==> src/rtl/sfu_result_sink.sv <==
// sfu_result_sink: buffers SFU results in a small show-ahead FIFO.
// Each entry is {selop, res_data}. The head entry is presented
// downstream with a valid/ready handshake. Producer backpressure
// (stall) is derived from the registered occupancy only. A write
// into a full FIFO that is not relieved by a same-cycle pop is
// dropped, and the drop is remembered in the sticky overflow flag.

module sfu_result_sink #(
  parameter int DW    = 32,
  parameter int DEPTH = 8,
  parameter int AFULL = 6
) (
  input  logic                     clk,
  input  logic                     rst,
  input  logic                     we,
  input  logic [DW-1:0]            res_data,
  input  logic [2:0]               selop,
  input  logic                     flush,
  output logic                     out_valid,
  input  logic                     out_ready,
  output logic [DW-1:0]            out_data,
  output logic [2:0]               out_tag,
  output logic                     stall,
  output logic                     overflow,
  output logic [$clog2(DEPTH):0]   count
);

  localparam int AW = $clog2(DEPTH);
  localparam int CW = AW + 1;
  localparam int EW = DW + 3;

  localparam logic [CW-1:0] DEPTH_C = CW'(DEPTH);
  localparam logic [CW-1:0] AFULL_C = CW'(AFULL);

  // Entry storage; intentionally has no reset.
  logic [EW-1:0] mem [DEPTH];

  logic [AW-1:0] rd_ptr;
  logic [AW-1:0] wr_ptr;
  logic [CW-1:0] count_q;
  logic          overflow_q;

  // Last popped entry, shown while the FIFO is empty so the outputs
  // do not wander through stale memory.
  logic [EW-1:0] last_entry;

  logic [EW-1:0] head;
  logic          is_empty;
  logic          is_full;
  logic          pop;
  logic          push;
  logic          drop;

  // Handshake decode: a pop frees a slot, so a full FIFO can still
  // accept a write in the same cycle. Flush overrides everything.
  always_comb begin
    is_empty = (count_q == '0);
    is_full  = (count_q == DEPTH_C);
    pop      = !flush && !is_empty && out_ready;
    push     = !flush && we && (!is_full || pop);
    drop     = !flush && we && is_full && !pop;
    head     = mem[rd_ptr];
  end

  // Write port: store the tagged result at the write pointer.
  always_ff @(posedge clk) begin
    if (push) begin
      mem[wr_ptr] <= {selop, res_data};
    end
  end

  // Pointer, occupancy and sticky overflow state.
  always_ff @(posedge clk or negedge rst) begin
    if (!rst) begin
      rd_ptr     <= '0;
      wr_ptr     <= '0;
      count_q    <= '0;
      overflow_q <= 1'b0;
    end else if (flush) begin
      rd_ptr     <= '0;
      wr_ptr     <= '0;
      count_q    <= '0;
      overflow_q <= 1'b0;
    end else begin
      if (push) begin
        wr_ptr <= wr_ptr + AW'(1);
      end
      if (pop) begin
        rd_ptr <= rd_ptr + AW'(1);
      end
      if (push && !pop) begin
        count_q <= count_q + CW'(1);
      end else if (pop && !push) begin
        count_q <= count_q - CW'(1);
      end
      if (drop) begin
        overflow_q <= 1'b1;
      end
    end
  end

  // Capture the entry leaving the head so it can be held while empty.
  always_ff @(posedge clk or negedge rst) begin
    if (!rst) begin
      last_entry <= '0;
    end else if (pop) begin
      last_entry <= head;
    end
  end

  // Registered-state outputs; none depend combinationally on we or out_ready.
  always_comb begin
    out_valid = !is_empty;
    stall     = (count_q >= AFULL_C);
    overflow  = overflow_q;
    count     = count_q;
    if (is_empty) begin
      out_data = last_entry[DW-1:0];
      out_tag  = last_entry[EW-1:DW];
    end else begin
      out_data = head[DW-1:0];
      out_tag  = head[EW-1:DW];
    end
  end

endmodule

==> config.mk <==
export PLATFORM = ihp-sg13g2
export DESIGN_NAME = sfu_result_sink
export DESIGN_NICKNAME = d
export VERILOG_FILES = /design/src/rtl/sfu_result_sink.sv
export SDC_FILE = /design/constraint.sdc
export NUM_CORES = 1
export LEC_CHECK = 0
export ABC_AREA = 1
export BUFFER_PORTS_ARGS = -buffer_cell sg13g2_buf_4
export CAP_MARGIN = 20
export CORE_UTILIZATION = 54
export DETAILED_ROUTE_END_ITERATION = 16
export PLACE_DENSITY_LB_ADDON = 0.08
export SYNTH_ARGS = -nofsm -noshare
export SYNTH_HDL_FRONTEND = slang
export SYNTH_SLANG_ARGS = --single-unit
==> constraint.sdc <==
create_clock -name clk -period 1.3 [get_ports clk]
set_input_delay 0 -clock clk [delete_from_list [all_inputs] [get_ports clk]]
set_output_delay 0 -clock clk [all_outputs]
set_load 0.03 [all_outputs]
==> ihp-sg13g2_excerpts/config.mk <==
# Some lines of ihp-sg13g2/config.mk
# A value set with ?= is a default, which the design's own settings replace.
export DONT_USE_CELLS += \
sg13g2_lgcp_1 \
sg13g2_sighold \
sg13g2_slgcp_1 \
sg13g2_dfrbp_2
export MIN_ROUTING_LAYER    ?= Metal2
export MAX_ROUTING_LAYER    ?= Metal5
==> ihp-sg13g2_excerpts/tech.lef <==
# Some lines of ihp-sg13g2/lef/sg13g2_tech.lef
LAYER Metal1
  TYPE ROUTING ;
  DIRECTION HORIZONTAL ;
  PITCH 0.42 ;
  WIDTH 0.16 ;
END Metal1
LAYER Metal2
  TYPE ROUTING ;
  DIRECTION VERTICAL ;
  PITCH 0.48 ;
  WIDTH 0.20 ;
END Metal2
LAYER Metal3
  TYPE ROUTING ;
  DIRECTION HORIZONTAL ;
  PITCH 0.42 ;
  WIDTH 0.20 ;
END Metal3
LAYER Metal4
  TYPE ROUTING ;
  DIRECTION VERTICAL ;
  PITCH 0.48 ;
  WIDTH 0.20 ;
END Metal4
LAYER Metal5
  TYPE ROUTING ;
  DIRECTION HORIZONTAL ;
  PITCH 0.42 ;
  WIDTH 0.20 ;
END Metal5
# Some lines of ihp-sg13g2/lef/sg13g2_stdcell.lef
SITE CoreSite
  CLASS CORE ;
  SIZE 0.48 BY 3.78 ;
END CoreSite
==> ihp-sg13g2_excerpts/setRC.tcl <==
# Some lines of ihp-sg13g2/setRC.tcl
# kohm/um and pF/um, for estimates until the routed wires are extracted.
set_layer_rc -layer Metal2 -resistance 2.53519E-03 -capacitance 1.69121E-04
set_layer_rc -layer Metal3 -resistance 1.54329E-03 -capacitance 1.82832E-04
set_layer_rc -layer Metal4 -resistance 6.31424E-04 -capacitance 1.66454E-04
set_layer_rc -layer Metal5 -resistance 6.84051E-04 -capacitance 8.57431E-05
set_wire_rc -signal -resistance 2.07259E-03 -capacitance 1.73072E-04
set_wire_rc -clock -resistance 2.48603E-03 -capacitance 1.44812E-04
==> ihp-sg13g2_excerpts/cells.lib <==
/* An excerpt, not the whole library; the values are those that the flow read. Cells: for some kinds
   of gate, the type with the most total area after synthesis (run 1). Some cells of the worst setup
   path after layout (run 1) are included. Some of that path's arcs have their delay table, in full.
   The other tables are samples, cut to their first index points. Other cells, attributes and tables
   are omitted. */
/* ihp-sg13g2/lib/sg13g2_stdcell_typ_1p20V_25C.lib */
library (sg13g2_stdcell_typ_1p20V_25C) {
  delay_model : table_lookup;
  capacitive_load_unit (1,pf);
  leakage_power_unit : "1pW";
  time_unit : "1ns";
  voltage_unit : "1V";
  nom_temperature : 25;
  nom_voltage : 1.2;
  operating_conditions (sg13g2_stdcell_typ_1p20V_25C) {
    process : 1;
    temperature : 25;
    voltage : 1.2;
  }
  lu_table_template (TIMING_DELAY_7x7ds1) {
    variable_1 : input_net_transition;
    variable_2 : total_output_net_capacitance;
  }
  power_lut_template (passive_POWER_7x1ds1) {
    variable_1 : input_transition_time;
  }
  cell (sg13g2_dfrbpq_1) {
    area : 48.9888;
    cell_leakage_power : 510.516;
    pin (Q) {
      direction : "output";
      function : "IQ";
    }
    pin (CLK) {
      direction : "input";
      capacitance : 0.00276968;
      rise_capacitance : 0.00296935;
      fall_capacitance : 0.00253673;
      internal_power () {
        rise_power (passive_POWER_7x1ds1) {
          index_1 ("0.0186, 0.0966");
          values ( \
            "0.0110468, 0.0106605" \
          );
        }
      }
    }
    pin (D) {
      direction : "input";
      capacitance : 0.00141962;
      rise_capacitance : 0.00140953;
      fall_capacitance : 0.00142972;
    }
    pin (RESET_B) {
      direction : "input";
      capacitance : 0.00508666;
      rise_capacitance : 0.00509659;
      fall_capacitance : 0.00507838;
    }
    ff (IQ,IQN) {
      clear : "RESET_B'";
      clocked_on : "CLK";
      next_state : "D";
    }
  }
  cell (sg13g2_dfrbpq_2) {
    area : 50.8032;
    pin (Q) {
      direction : "output";
      function : "IQ";
      timing () {
        related_pin : "CLK";
        timing_sense : non_unate;
        timing_type : rising_edge;
        cell_rise (TIMING_DELAY_7x7ds1) {
          index_1 ("0.0186, 0.0966, 0.174, 0.3294, 0.6408, 1.263, 2.5074");
          index_2 ("0.001, 0.0468, 0.078, 0.1296, 0.216, 0.36, 0.6");
          values ( \
            "0.167479, 0.239245, 0.282804, 0.354412, 0.474129, 0.673521, 1.006", \
            "0.205028, 0.276785, 0.320311, 0.392013, 0.511729, 0.711206, 1.04357", \
            "0.230715, 0.302456, 0.345941, 0.417511, 0.537241, 0.736556, 1.0695", \
            "0.269105, 0.340814, 0.384362, 0.455974, 0.575667, 0.774967, 1.10725", \
            "0.3243, 0.396061, 0.439583, 0.511148, 0.630938, 0.830225, 1.16242", \
            "0.400433, 0.47233, 0.515871, 0.587529, 0.707205, 0.906748, 1.23883", \
            "0.502744, 0.575123, 0.618683, 0.690349, 0.810033, 1.00941, 1.34157" \
          );
        }
      }
    }
    pin (CLK) {
      direction : "input";
      capacitance : 0.00277906;
      rise_capacitance : 0.00297907;
      fall_capacitance : 0.00254571;
    }
    pin (D) {
      direction : "input";
      capacitance : 0.00142328;
      rise_capacitance : 0.00141333;
      fall_capacitance : 0.00143324;
    }
    pin (RESET_B) {
      direction : "input";
      capacitance : 0.00513072;
      rise_capacitance : 0.00514108;
      fall_capacitance : 0.00512209;
    }
    ff (IQ,IQN) {
      clear : "RESET_B'";
      clocked_on : "CLK";
      next_state : "D";
    }
  }
  cell (sg13g2_nand2_1) {
    area : 7.2576;
    cell_leakage_power : 81.2456;
    pin (Y) {
      direction : "output";
      function : "!(A*B)";
    }
    pin (A) {
      direction : "input";
      capacitance : 0.00288593;
      rise_capacitance : 0.00292764;
      fall_capacitance : 0.00284422;
    }
    pin (B) {
      direction : "input";
      capacitance : 0.00297812;
      rise_capacitance : 0.00309603;
      fall_capacitance : 0.0028602;
    }
  }
  cell (sg13g2_nand2_2) {
    area : 10.8864;
    pin (Y) {
      direction : "output";
      function : "!(A*B)";
      timing () {
        related_pin : "A";
        timing_sense : negative_unate;
        timing_type : combinational;
        cell_fall (TIMING_DELAY_7x7ds1) {
          index_1 ("0.0186, 0.0966, 0.174, 0.3294, 0.6408, 1.263, 2.5074");
          index_2 ("0.001, 0.0468, 0.078, 0.1296, 0.216, 0.36, 0.6");
          values ( \
            "0.027759, 0.128487, 0.194985, 0.3049, 0.488909, 0.795165, 1.30555", \
            "0.0486642, 0.169885, 0.237191, 0.347275, 0.531201, 0.837848, 1.34838", \
            "0.0604594, 0.205843, 0.277278, 0.388975, 0.572965, 0.879277, 1.39052", \
            "0.0763355, 0.262417, 0.345925, 0.467489, 0.655471, 0.962134, 1.4726", \
            "0.099341, 0.346731, 0.452737, 0.598365, 0.809961, 1.12933, 1.64114", \
            "0.131764, 0.467953, 0.607116, 0.796369, 1.05556, 1.42464, 1.97195", \
            "0.178595, 0.631576, 0.82412, 1.07624, 1.41814, 1.88283, 2.53313" \
          );
        }
      }
    }
    pin (A) {
      direction : "input";
      capacitance : 0.00559162;
      rise_capacitance : 0.00568422;
      fall_capacitance : 0.00549903;
    }
    pin (B) {
      direction : "input";
      capacitance : 0.00571313;
      rise_capacitance : 0.00595231;
      fall_capacitance : 0.00547395;
    }
  }
  cell (sg13g2_o21ai_1) {
    area : 9.072;
    cell_leakage_power : 126.64;
    pin (Y) {
      direction : "output";
      function : "!((A1+A2)*B1)";
    }
    pin (A1) {
      direction : "input";
      capacitance : 0.00337155;
      rise_capacitance : 0.00346418;
      fall_capacitance : 0.00327892;
    }
    pin (A2) {
      direction : "input";
      capacitance : 0.0033406;
      rise_capacitance : 0.00352754;
      fall_capacitance : 0.00315366;
    }
    pin (B1) {
      direction : "input";
      capacitance : 0.00320963;
      rise_capacitance : 0.00329962;
      fall_capacitance : 0.00311964;
    }
  }
  cell (sg13g2_or2_1) {
    area : 9.072;
    pin (X) {
      direction : "output";
      function : "(A+B)";
      timing () {
        related_pin : "B";
        timing_sense : positive_unate;
        timing_type : combinational;
        cell_rise (TIMING_DELAY_7x7ds1) {
          index_1 ("0.0186, 0.0966, 0.174, 0.3294, 0.6408, 1.263, 2.5074");
          index_2 ("0.001, 0.0234, 0.039, 0.0648, 0.108, 0.18, 0.3");
          values ( \
            "0.0521907, 0.117816, 0.161141, 0.232647, 0.352077, 0.551049, 0.882594", \
            "0.0863646, 0.152687, 0.196159, 0.267878, 0.387377, 0.586647, 0.917926", \
            "0.107793, 0.174958, 0.218268, 0.289655, 0.40913, 0.608383, 0.940146", \
            "0.137422, 0.208057, 0.251153, 0.322367, 0.44155, 0.640166, 0.97187", \
            "0.17784, 0.256269, 0.299015, 0.369789, 0.488455, 0.687615, 1.01918", \
            "0.228646, 0.320902, 0.363674, 0.434384, 0.553135, 0.751489, 1.08225", \
            "0.29044, 0.405485, 0.452266, 0.524548, 0.644337, 0.84397, 1.17449" \
          );
        }
      }
    }
    pin (A) {
      direction : "input";
      capacitance : 0.00246875;
      rise_capacitance : 0.0024593;
      fall_capacitance : 0.00247819;
    }
    pin (B) {
      direction : "input";
      capacitance : 0.00229712;
      rise_capacitance : 0.00234896;
      fall_capacitance : 0.00224527;
    }
  }
}
### Word level (Yosys, flattened, before mapping)

Memories as Yosys holds them, arrays and structs flattened.
Index checks and enable logic that the tools add are counted.

| cells by class | value |
|---|---|
| add/sub/neg operators | 4 |
| $lt $le $gt $ge | 1 |
| equality and inequality tests | 1 |
| mux-type cells | 13 |
| reductions and logical operators | 19 |

Operators by type and width:

| kind | number |
|---|---|
| $mux 32 | 1 |
| $mux 3 | 5 |
| $mux 4 | 3 |
| $logic_and 1x1->1 | 8 |
| $add 3x1->3 const B | 2 |
| $reduce_bool 2->1 | 3 |
| $logic_not 1->1 | 5 |
| $add 4x1->4 const B | 1 |
| $eq 4x4->1 const B | 1 |
| $ge 4x3->1 const B | 1 |
| $logic_not 4->1 | 1 |
| $mux 1 | 4 |
| $sub 4x1->4 const B | 1 |
| $reduce_bool 3->1 | 1 |
| $logic_or 1x1->1 | 1 |

| word-level totals | value |
|---|---|
| register bits after elaboration | 46 |
| bits in writable memories | 280 |
| input bits | 40 |
| output and inout bits | 42 |
| memories | 1 |

Memories:

| name | words | width | rd ports | clocked after memory_dff | wr ports | line | text |
|---|---|---|---|---|---|---|---|
| mem | 8 | 35 | 1 | 0 | 1 | 36 | `logic [EW-1:0] mem [DEPTH];` |

### Longest topological paths before layout

Gate-level depths: netlist (run 1).

| depth | value |
|---|---|
| word-level depth | 11 |
| gate-level depth with buffers | 15 |
| depth with buffers taken out | 11 |

### Worst setup path before layout (run 1)

OpenSTA, ideal clock, no wires.

| timing path | value |
|---|---|
| kind | register to register |
| from | register count_q[2] (netlist: count[2]) |
| to | memory mem[7][31] in the netlist's numbering |
| arrival time | 1.402 ns |
| required time | 1.178 ns |
| slack | -0.224 ns |
| cell stages (with the launch flop) | 16 |
| path buffers | 4 |
| period minus slack after synthesis | 1.524 ns |
| cells stage by stage | dfrbpq_1 -> nor2_1 -> nand3_1 -> buf_8 -> nand2_2 -> nor2_2 -> buf_8 -> or2_1 -> nand2_2 -> inv_4 -> nand3_1 -> nor2_1 -> buf_8 -> buf_8 -> nor2_1 -> a21oi_1 |

| on the way | value |
|---|---|
| cells in the longest elaborated chain, start to end | 8 |
| elaborated cells between the ends (all ways) | 10 |
| those cells by class | eq/ne: 1; mux: 2; reduce/logical: 7 |

RTL lines:

| element | line | text |
|---|---|---|
| start, declared | 40 | `logic [CW-1:0] count_q;` |
| start signal, assigned | 92 | `count_q <= count_q + CW'(1);` |
| start signal, assigned | 94 | `count_q <= count_q - CW'(1);` |
| $logic_not 4->1 | 57 | `is_empty = (count_q == '0);` |
| $logic_not 1->1 | 59 | `pop = !flush && !is_empty && out_ready;` |
| $logic_and 1x1->1 (2 in a row) | 59 |  |
| $logic_or 1x1->1 (*) | 60 | `push = !flush && we && (!is_full \|\| pop);` |
| $logic_and 1x1->1 (*) | 60 |  |
| $mux 1 (*) | 67 | `if (push) begin` |
| $mux 1 (not written as such) (*) | 68 | `mem[wr_ptr] <= {selop, res_data};` |
| end, declared | 36 |  |

Every way passes the cells marked *; elsewhere a longest branch is shown, timed or not.

### Worst setup path after layout (run 1)

| timing path | value |
|---|---|
| from | register count_q[2] (netlist: count[2]) |
| to | memory mem[4][8] in the netlist's numbering |

The elaborated chain is that of the path after synthesis.

### The excerpt's cells in the synthesized netlist (run 1)

Instances and area:

| cell type | number | total area (um^2) |
|---|---|---|
| dfrbpq_1 | 326 | 15970.3 |
| o21ai_1 | 272 | 2467.6 |
| nand2_1 | 323 | 2344.2 |
| nand2_2 | 2 | 21.8 |
| or2_1 | 1 | 9.1 |
| other types (23) | 756 | 6679.4 |
| total | 1680 | 27492.4 |

### Slew, load and delay along the final worst setup path (run 1)

Extracted parasitics: loads include the wires, and delays are computed at the effective capacitance, not at the whole load.

| start of the path | value |
|---|---|
| kind | register to register |
| launch clock arrival | 0.3184 ns |

Arcs:

| cell type | timing arc | edges | input wire delay (ns) | slew at the input (ns) | fanout | load (pF) | arc delay (ns) | output arrival (ns) |
|---|---|---|---|---|---|---|---|---|
| dfrbpq_2 | CLK->Q | rise->rise | 0.0000 | 0.0252 | 2 | 0.0114 | 0.1870 | 0.5053 |
| nor2_2 | A->Y | rise->fall | 0.0002 | 0.0372 | 2 | 0.0076 | 0.0388 | 0.5443 |
| nand3_1 | A->Y | fall->rise | 0.0000 | 0.0258 | 2 | 0.0124 | 0.0611 | 0.6054 |
| nand2_2 | A->Y | rise->fall | 0.0002 | 0.0673 | 2 | 0.0090 | 0.0607 | 0.6664 |
| nor2_2 | A->Y | fall->rise | 0.0000 | 0.0458 | 2 | 0.0068 | 0.0656 | 0.7320 |
| or2_1 | B->X | rise->rise | 0.0000 | 0.0471 | 2 | 0.0093 | 0.0890 | 0.8210 |
| nand2_2 | A->Y | rise->fall | 0.0000 | 0.0477 | 3 | 0.0325 | 0.1093 | 0.9304 |
| inv_4 | A->Y | fall->rise | 0.0012 | 0.1121 | 3 | 0.0211 | 0.0543 | 0.9859 |
| buf_8 | A->X | rise->rise | 0.0002 | 0.0430 | 4 | 0.0176 | 0.0741 | 1.0603 |
| buf_1 | A->X | rise->rise | 0.0003 | 0.0231 | 1 | 0.0049 | 0.0631 | 1.1237 |
| nand4_1 | A->Y | rise->fall | 0.0000 | 0.0295 | 2 | 0.0080 | 0.1173 | 1.2410 |
| buf_2 | A->X | fall->fall | 0.0000 | 0.1317 | 3 | 0.0393 | 0.1611 | 1.4022 |
| buf_8 | A->X | fall->fall | 0.0002 | 0.0742 | 3 | 0.0592 | 0.1091 | 1.5115 |
| buf_16 | A->X | fall->fall | 0.0026 | 0.0383 | 4 | 0.0340 | 0.0782 | 1.5924 |
| o21ai_1 | A2->Y | fall->rise | 0.0010 | 0.0228 | 1 | 0.0104 | 0.1264 | 1.7198 |

| at the end point | value |
|---|---|
| arrival time | 1.7200 ns |
| required time | 1.4737 ns |
| slack | -0.2463 ns |

==> results of run 1 <==
power by group through the flow:
stage          clock (mW)  combinational [mW]  sequential (mW)
6_report             8.93                12.2             18.1
5_1_grt              9.29                13.1             18.3
4_1_cts              8.89                10.3             18.0
3_5_place_dp            0                8.77             18.0
3_3_place_gp            0                8.56             18.0
2_1_floorplan           0                5.34             17.9
state kept, by name, summed over array words and instances (netlist names):
name        cells
count           4
last_entry     35
mem           280
overflow        1
rd_ptr          3
wr_ptr          3
through the flow:
step	instance area [sq um]	util, %	setup WS (ps)
after floorplan	30400	-	-149
after global routing	41400	82.5	-359
after global placement	33000	65.8	-90.7
after detailed placement	33000	65.8	-161
final	41400	82.5	-246
after CTS	39500	78.7	-168
layout make-up:
cell class,instances,area share [%]
clock buffers,57,5.77
clock inverters,1,0.0175
inverters,54,0.788
multi-input cells,1171,26.8
flip-flops and latches,326,38.6
tie cells,280,4.90
repair buffers,448,23.1
cell usage after synthesis (10+ instances only):
cell,number
dfrbpq_1,326
nand2_1,323
o21ai_1,272
a21oi_1,161
nor2_1,122
nand2b_1,121
nand3_1,111
buf_1,64
inv_1,51
buf_2,46
a22oi_1,31
buf_8,10
worst max-delay path: stages (launching register included):
cell and delay (ps):
dfrbpq_2 190, nor2_2 40, nand3_1 60, nand2_2 60
nor2_2 70, or2_1 90, nand2_2 110, inv_4 50
buf_8 70, buf_1 60, nand4_1 120, buf_2 160
buf_8 110, buf_16 80, o21ai_1 130
what timing repair did:
item	in CTS	in global routing
setup buffers	70	43
hold buffers	23	2
resized for setup	410	219
pin swaps	29	55
gates cloned	0	0
hold endpoints to repair	71	2
endpoints found under the setup margin	320	350
metal layers:
metal	GRT usage, %	vias up	part of all wire [%]
Metal1	-	6928	-
Metal2	30.3	6496	56
Metal3	17.6	441	40
Metal4	0.254	11	3.8
Metal5	0	-	0.093
worst min path at each step:
stage,start,to,cells after the start
after floorplan,rst,last_entry[0]$_DFFE_PN0P_,0
after global placement,flush,overflow$_DFFE_PN0P_,2
after detailed placement,flush,overflow$_DFFE_PN0P_,2
after CTS,res_data[13],mem[3][13]$_DFFE_PP_,3
after global routing,res_data[23],mem[7][23]$_DFFE_PP_,3
final,res_data[11],mem[7][11]$_DFFE_PP_,3
cell families (layout without fill, tap and decap cells):
kind of cell	count (synthesis)	in the layout	share of synthesized area, %
flops	326	326	58.1
xor+xnor	1	1	0.0528
mux	5	5	0.330
other cells	1	280	0.0264
buf+inv	182	560	5.59
simple gates	694	694	20.0
compound gates	471	471	15.9
==> results.cfg, run 1 <==
[run_status]
status = complete, but fails checks
violations = setup timing

[route]
vias = 13900
wl_metal2_microns = 36500
drt-vias-per-instance = 5.94
firstDrtPassIters = 5
wl_metal4_microns = 2480
drtIter0Drc = 914
ant_nets = 0
wl_per_cell_microns = 28.0
wl_metal3_microns = 26500
drcViolationCount = 0
routed_wl_microns = 65500

[timing]
drv_fanout = 0
fin_tns_setup_ps = -43750
worst_pin_slew_ps = 285
hold_violations = 0
worst_hold_slack_ps = 21.3
setup_viol = 321
finalMaxSlewViolations = 0
period_share_pct = 119
fmax_ghz = 0.647
postLayoutSetupSlackWorst_ps = -246
fin_skew_ps = 10.1
min_period_ps = 1550
rsz0062_at_grt = yes
slew_headroom_pct = 88.6

[setup_path]
worstSetupEndpoint = mem[4][8]$_DFFE_PP_
endpoint_kind = register
worstReg2RegStart = count[2]$_DFFE_PN0P_
critPathKind = reg2reg
reg2reg_slack_ps = -250
r2r-end = mem[4][8]$_DFFE_PP_
crit_path_max_fanout = 4
reg2reg_depth = 14
startpoint_type = register
setup.worst_path.start = count[2]$_DFFE_PN0P_
critPathRequiredTime_ps = 1470
critPathArrivalTime_ps = 1720

[yosys]
synthFlopType = dfrbpq_1
ys_seq_elements = 326
yosys_warnings = 1
yosysTopAreaCell = dfrbpq_1
synth_area_sq_um = 27500
syn_inst = 1680
synth.avg_cell_area_sq_um = 16.4
yosysTopAreaCellShare_pct = 58.1
synth_cell_types = 28
ys_seq_area_share_pct = 58.1
synth.area.top_cells = dfrbpq_1 (58%), o21ai_1 (9.0%), nand2_1 (8.5%)

[finish]
multi_input_area_sq_um = 11100
register_area_sq_um = 16000
finalNetCount = 2371
syn2layout_area_growth_pct = 50.7
fillers = 1609
drive_gt1_share_pct = 29.0
final_cell_mix = dfrbpq_1 (319), tiehi (280), o21ai_1 (272)
instances_no_fill = 2337
antenna_cells = 0
final_common_cell = dfrbpq_1

[placed_design]
gp_congestion = 0.492
dpl.hpwl_microns = 41100
portBuffers = 81
placed_cells = 2173

[global_routing]
grt_max_degree = 9
track_usage_pct = 11.7
antenna_found_initial = 0
grt_pass1_wl_microns = 95700
overflow = 0
grt_pass1_vias = 13700

[floorplan]
rows = 59
pin_count = 82
nWellTaps = 0
die_area_sq_um = 67900
die_h_microns = 261
coreArea_sq_um = 50200
start_util_pct = 54.8
die-width_microns = 261

[power_and_ir_drop]
switching_power_mw = 10.3
power_frac_clock_pct = 22.8
p_total_mw = 39.2
pwr-share-comb_pct = 31.1
ir_worst_vdd_mv = 20.6
power_density_nw_per_um2 = 947
p_seq_share_pct = 46.1
internal_power_mw = 29.0
p_leak_nw = 1020
p_sw_share_pct = 26.2

[clock_network]
clk-insertion-delay-late_ps = 330
numCtsBuffers = 50
cts_tree = done
cts_sinks = 326
clkTransAtPathRegs_ps = 30
cts_root_buffer = buf_8
htreeDepth = 3
cts.path.max_buffers = 3

[run]
maxCapViolCount = 0

[min_path]
hold_class = in2reg
Power figures use the tool's default switching activity.
==> run 2: changes to the inputs <==
--- a/config.mk
+++ b/config.mk
@@ -11,6 +11,7 @@
 export CORE_UTILIZATION = 54
 export DETAILED_ROUTE_END_ITERATION = 16
 export PLACE_DENSITY_LB_ADDON = 0.08
+export REMOVE_ABC_BUFFERS = 1
 export SYNTH_ARGS = -nofsm -noshare
 export SYNTH_HDL_FRONTEND = slang
 export SYNTH_SLANG_ARGS = --single-unit
==> run 2 against run 1 <==
  * Critical path type unchanged
  * Count of clock-buffer cells in the layout unchanged
  * Non-clock buffer count increased by 32
  * Register-to-register slack got worse by 130 ps
  * Worst hold slack got worse by 3.9 ps
  * The flow still finishes with violations (setup timing)
  * Design area increased by 2.1%
  * Largest cell class unchanged
  * Wire length increased by 18%
  * Highest routed layer unchanged
  * Global-route usage increased by 0.11 points
==> results.cfg, run 2 (synthesized netlist as in run 1, its figures left out) <==
[min_path]
hold_class = in2reg

[finish]
regMostFlops = mem
drive_gt1_share_pct = 28.9
register_area_sq_um = 16000
finalNetCount = 2403
syn2layout_area_growth_pct = 53.9
final_area_sq_um = 42300
utilization_pct = 84.3
largest_register_ff_count = 280
antenna_cells = 0
multi_input_area_sq_um = 11100
fillers = 1503
final_common_cell = dfrbpq_1
final_cell_mix = dfrbpq_1 (322), tiehi (280), o21ai_1 (272)

[clock_network]
cts_tree = done
cts.path.max_buffers = 3
clk-insertion-delay-late_ps = 330
cts_root_buffer = buf_8
clkTransAtPathRegs_ps = 30
numCtsBuffers = 50
htreeDepth = 3
cts_sinks = 326

[global_routing]
grt_pass1_wl_microns = 96400
antenna_found_initial = 0
track_usage_pct = 11.8
grt_pass1_vias = 13800
grt_max_degree = 9
overflow = 0

[setup_path]
endpoint_kind = register
reg2reg_depth = 13
critPathKind = reg2reg
r2r-end = mem[1][29]$_DFFE_PP_
crit_path_max_fanout = 5
setup.worst_path.start = count[0]$_DFFE_PN0P_
worstReg2RegStart = count[0]$_DFFE_PN0P_
reg2reg_slack_ps = -370
critPathArrivalTime_ps = 1840
startpoint_type = register
critPathRequiredTime_ps = 1460
worstSetupEndpoint = mem[1][29]$_DFFE_PP_

[placed_design]
dpl.hpwl_microns = 41600
portBuffers = 81
gp_congestion = 0.483
placedInstanceArea_sq_um = 32600

[timing]
drv_fanout = 0
worst_pin_slew_ps = 280
rsz0062_at_grt = yes
hold_violations = 0
postLayoutSetupSlackWorst_ps = -373
fmax_ghz = 0.598
setup_viol = 326
fin_tns_setup_ps = -70050
min_period_ps = 1670
period_share_pct = 129
worst_hold_slack_ps = 17.5
slew_headroom_pct = 88.8
finalMaxSlewViolations = 0
fin_skew_ps = 12.7

[floorplan]
die_area_sq_um = 67900
nWellTaps = 0
die-width_microns = 261
start_util_pct = 54.8
rows = 59
pin_count = 82
die_h_microns = 261
coreArea_sq_um = 50200

[power_and_ir_drop]
p_total_mw = 40.6
power_density_nw_per_um2 = 960
p_leak_nw = 997
ir_worst_vdd_mv = 18.5

[route]
wl_metal3_microns = 30300
drcViolationCount = 0
drtIter0Drc = 1434
wl_metal2_microns = 40700
firstDrtPassIters = 5
ant_nets = 0
vias = 15100
wl_metal4_microns = 5950
routed_wl_microns = 77100
drt-vias-per-instance = 6.38
wl_per_cell_microns = 32.6

[run_status]
violations = setup timing
status = complete, but fails checks

[run]
maxCapViolCount = 0
## run 2: worst min-delay path by stage
stage	startpoint	endpoint	slack, ps	cells past startpoint
floorplan	flush	overflow$_DFFE_PN0P_	50	1
global placement	flush	overflow$_DFFE_PN0P_	170	2
detailed placement	flush	overflow$_DFFE_PN0P_	170	2
CTS	res_data[29]	mem[7][29]$_DFFE_PP_	0.5	3
global route	res_data[27]	mem[7][27]$_DFFE_PP_	0.3	3
finish	res_data[20]	mem[7][20]$_DFFE_PP_	20	3
## run 2: metal layers
layer / global-route usage [%] / share of wire, % / vias to the layer above
Metal5: 0 / 0.12 / -
Metal1: - / - / 6995
Metal2: 30.2 / 53 / 7262
Metal3: 18.2 / 39 / 845
Metal4: 0.0763 / 7.7 / 12
## run 2: where the power goes
group	switching (mW)	internal, mW
sequential	1.16	17.1
combinational	6.65	6.68
clock	3.15	5.85
## run 2: what timing repair did
item                       4_1_cts  5_1_grt
pin swaps                       37       75
setup buffers                   83       74
hold endpoints to repair        81        3
hold buffers                    23        2
gates resized for setup        436      309
setup endpoints to repair      299      347
## run 2: worst max-delay path, stage by stage (launching register included)
cell      delay (ps)
dfrbpq_1         190
nor2_2            40
nand3_1           60
nand2_2           70
nor2_2            60
or2_1            100
nand2_2          100
buf_2            110
nor3_2           180
nand2_2          170
buf_2            130
buf_8             90
buf_8             80
o21ai_1          130
## run 2: cell type report
class                      instances  area share [%]
timing repair buffer             480            24.7
tie                              280            4.80
multi-input combinational       1171            26.3
sequential                       326            37.8
inverter                          54           0.768
clock buffer                      57            5.65
clock inverter                     1          0.0172
## run 2: metrics by stage
step | cells | worst slack (ps)
after floorplan | 1831 | -3350
after global placement | 2167 | -177
after detailed placement | 2167 | -248
after CTS | 2326 | -145
after global routing | 2369 | -423
final | 2369 | -373
==> run 3: changes to the inputs <==
--- a/config.mk
+++ b/config.mk
@@ -5,7 +5,6 @@
 export SDC_FILE = /design/constraint.sdc
 export NUM_CORES = 1
 export LEC_CHECK = 0
-export ABC_AREA = 1
 export BUFFER_PORTS_ARGS = -buffer_cell sg13g2_buf_4
 export CAP_MARGIN = 20
 export CORE_UTILIZATION = 54
==> run 3 against run 2 <==
  * Sequential cell count unchanged
  * The flow still finishes with violations (setup timing)
  * Count of clock-buffer cells in the layout is the same
  * Sequential power fell by 5%
  * Largest power group unchanged
==> results.cfg, run 3 <==
[finish]
final_common_cell = mux2_1
antenna_cells = 0
fillers = 1891
instances_no_fill = 1533
utilization_pct = 73.6
syn2layout_area_growth_pct = 33.2
regMostFlops = mem
finalNetCount = 1567
largest_register_ff_count = 280
drive_gt1_share_pct = 18.9
final_cell_mix = mux2_1 (381), dfrbpq_1 (319), tiehi (280)

[setup_path]
crit_chain = buf_16 -> buf_16 -> mux4_1 -> mux2_1 -> mux2_1 -> buf_8
startpoint_type = register
r2r-end = mem[2][15]$_DFFE_PP_
critPathArrivalTime_ps = 1440
cp_slowest_cell = dfrbpq_2
critPathRequiredTime_ps = 1300
reg2reg_slack_ps = -90
endpoint_kind = output pin
reg2reg_depth = 10
max_stage_delay_ps = 280
worstReg2RegStart = count[0]$_DFFE_PN0P_
critPathKind = reg2out
crit_path_max_fanout = 7

[yosys]
ys_seq_elements = 326
synth_cell_types = 31
synth.area.top_cells = dfrbpq_1 (57%), mux2_1 (25%), mux4_1 (9.5%)
syn_inst = 969
yosysTopAreaCell = dfrbpq_1
synth.avg_cell_area_sq_um = 28.9
yosysTopAreaCellShare_pct = 57.0
synth_area_sq_um = 28000
ys_seq_area_share_pct = 57.0
synth_common_cells = mux2_1 (387), dfrbpq_1 (326), mux4_1 (70)
yosys_warnings = 1
synthFlopType = dfrbpq_1
yosysMostFrequentCell = mux2_1

[floorplan]
pin_count = 82
nWellTaps = 0
die_h_microns = 263
coreArea_sq_um = 50700
start_util_pct = 55.2
die_area_sq_um = 69100
rows = 59
die-width_microns = 263

[global_routing]
antenna_found_initial = 0
grt_pass1_vias = 9839
track_usage_pct = 8.69
grt_max_degree = 9
overflow = 0
grt_pass1_wl_microns = 70600

[timing]
rsz0062_at_grt = yes
drv_fanout = 0
min_period_ps = 1440
period_share_pct = 111
setup_viol = 214
fin_skew_ps = 4.82
worst_pin_slew_ps = 264
hold_violations = 0
finalMaxSlewViolations = 0
slew_headroom_pct = 89.5
fmax_ghz = 0.693
postLayoutSetupSlackWorst_ps = -144

[route]
drtIter0Drc = 273
drcViolationCount = 0
wl_per_cell_microns = 30.7
ant_nets = 0
firstDrtPassIters = 4
drt-vias-per-instance = 5.72
routed_wl_microns = 47100
vias = 8775

[power_and_ir_drop]
p_total_mw = 38.1
ir_worst_vdd_mv = 14.2
p_leak_nw = 1220
power_density_nw_per_um2 = 1020

[placed_design]
placed_cells = 1351
dpl.hpwl_microns = 32300
portBuffers = 81
gp_congestion = 0.473

[run_status]
violations = setup timing
status = complete, but fails checks

[clock_network]
numCtsBuffers = 50
clkTransAtPathRegs_ps = 30
htreeDepth = 3
cts_sinks = 326
cts.path.max_buffers = 3
cts_root_buffer = buf_8
cts_tree = done
clk-insertion-delay-late_ps = 320

[min_path]
min-delay-start = out_ready
hold_class = in2reg
holdPathEnd = count[3]$_DFFE_PN0P_
hold_depth = 4

[run]
maxCapViolCount = 0
==> run 3: cell types whose count changed after synthesis, moves of 108 or more <==
cell | before | now
nor2_1 | 122 | 14
mux2_1 | 5 | 387
o21ai_1 | 272 | 3
a21oi_1 | 161 | 4
nand2_1 | 323 | 5
nand2b_1 | 121 | 2
==> run 3: timing repair <==
item / 4_1_cts / 5_1_grt
hold buffers: 38 / 0
setup buffers: 46 / 42
pin swaps: 9 / 13
gates resized for setup: 116 / 97
endpoints found under the hold margin: 286 / 0
setup endpoints to repair: 230 / 319
==> run 3: metrics by stage <==
step | worst slack, ps | TNS [ps] | hold slack (ps) | instance area, sq um
6_report | -144 | -12500 | 126 | 37300
5_1_grt | -245 | -36200 | 123 | 37300
4_1_cts | -189 | -5830 | 83.5 | 36000
3_5_place_dp | -219 | -14050 | 225 | 31500
3_3_place_gp | -175 | -10760 | 225 | 31500
2_1_floorplan | -1750 | -309890 | 55.9 | 28500
==> run 3: worst max path at each step <==
| stage | endpoint | start |
|---|---|---|
| floorplan | last_entry[0]$_DFFE_PN0P_ | rd_ptr[0]$_DFFE_PN0P_ |
| global placement | mem[4][16]$_DFFE_PP_ | count[2]$_DFFE_PN0P_ |
| detailed placement | mem[0][18]$_DFFE_PP_ | count[2]$_DFFE_PN0P_ |
| CTS | out_data[16] | rd_ptr[0]$_DFFE_PN0P_ |
| global route | out_data[14] | rd_ptr[0]$_DFFE_PN0P_ |
| finish | out_data[14] | rd_ptr[0]$_DFFE_PN0P_ |
==> run 3: layout make-up <==
class,instances,area [sq um],area share (%)
Inverter,6,32.7,0.0875
Clock buffer,57,2390,6.40
Timing Repair Buffer,334,6420,17.2
Clock inverter,1,7.26,0.0194
Multi-Input combinational cell,529,10500,28.0
Sequential cell,326,16000,42.8
Tie cell,280,2030,5.44
==> run 3: report_power, final <==
part	internal (mW)	total [mW]	switching, mW
Sequential	16.5	17.3	0.767
Combinational	7.85	12.1	4.22
Clock	5.84	8.79	2.94
Total	30.2	38.1	7.93
==> run 3: logic make-up (layout without fill, tap and decap cells) <==
kind of cell           after synthesis  after routing  synth area share (%)
multiplexers                       457            457                  34.6
flip-flops                         326            326                  57.0
buffers and inverters              113            398                  5.77
AND/OR/NAND/NOR                     53             53                  1.81
AO/OA/AOI/OAI                       12             12                 0.466
XOR/XNOR                             7              7                 0.363
other                                1            280                0.0259
==> run 3: layer usage <==
layer	wire, microns	vias to the layer above	track usage (%)
Metal3	21300	41	14.9
Metal2	25500	3990	20.4
Metal4	228	0	0
Metal1	-	4744	-
Metal5	0	-	0
==> run 3: worst max-delay path: cells and delay by family (launching register included) <==
family | cells | cell delay [ps]
buffers and inverters | 3 | 300
flip-flops | 1 | 280
multiplexers | 3 | 530
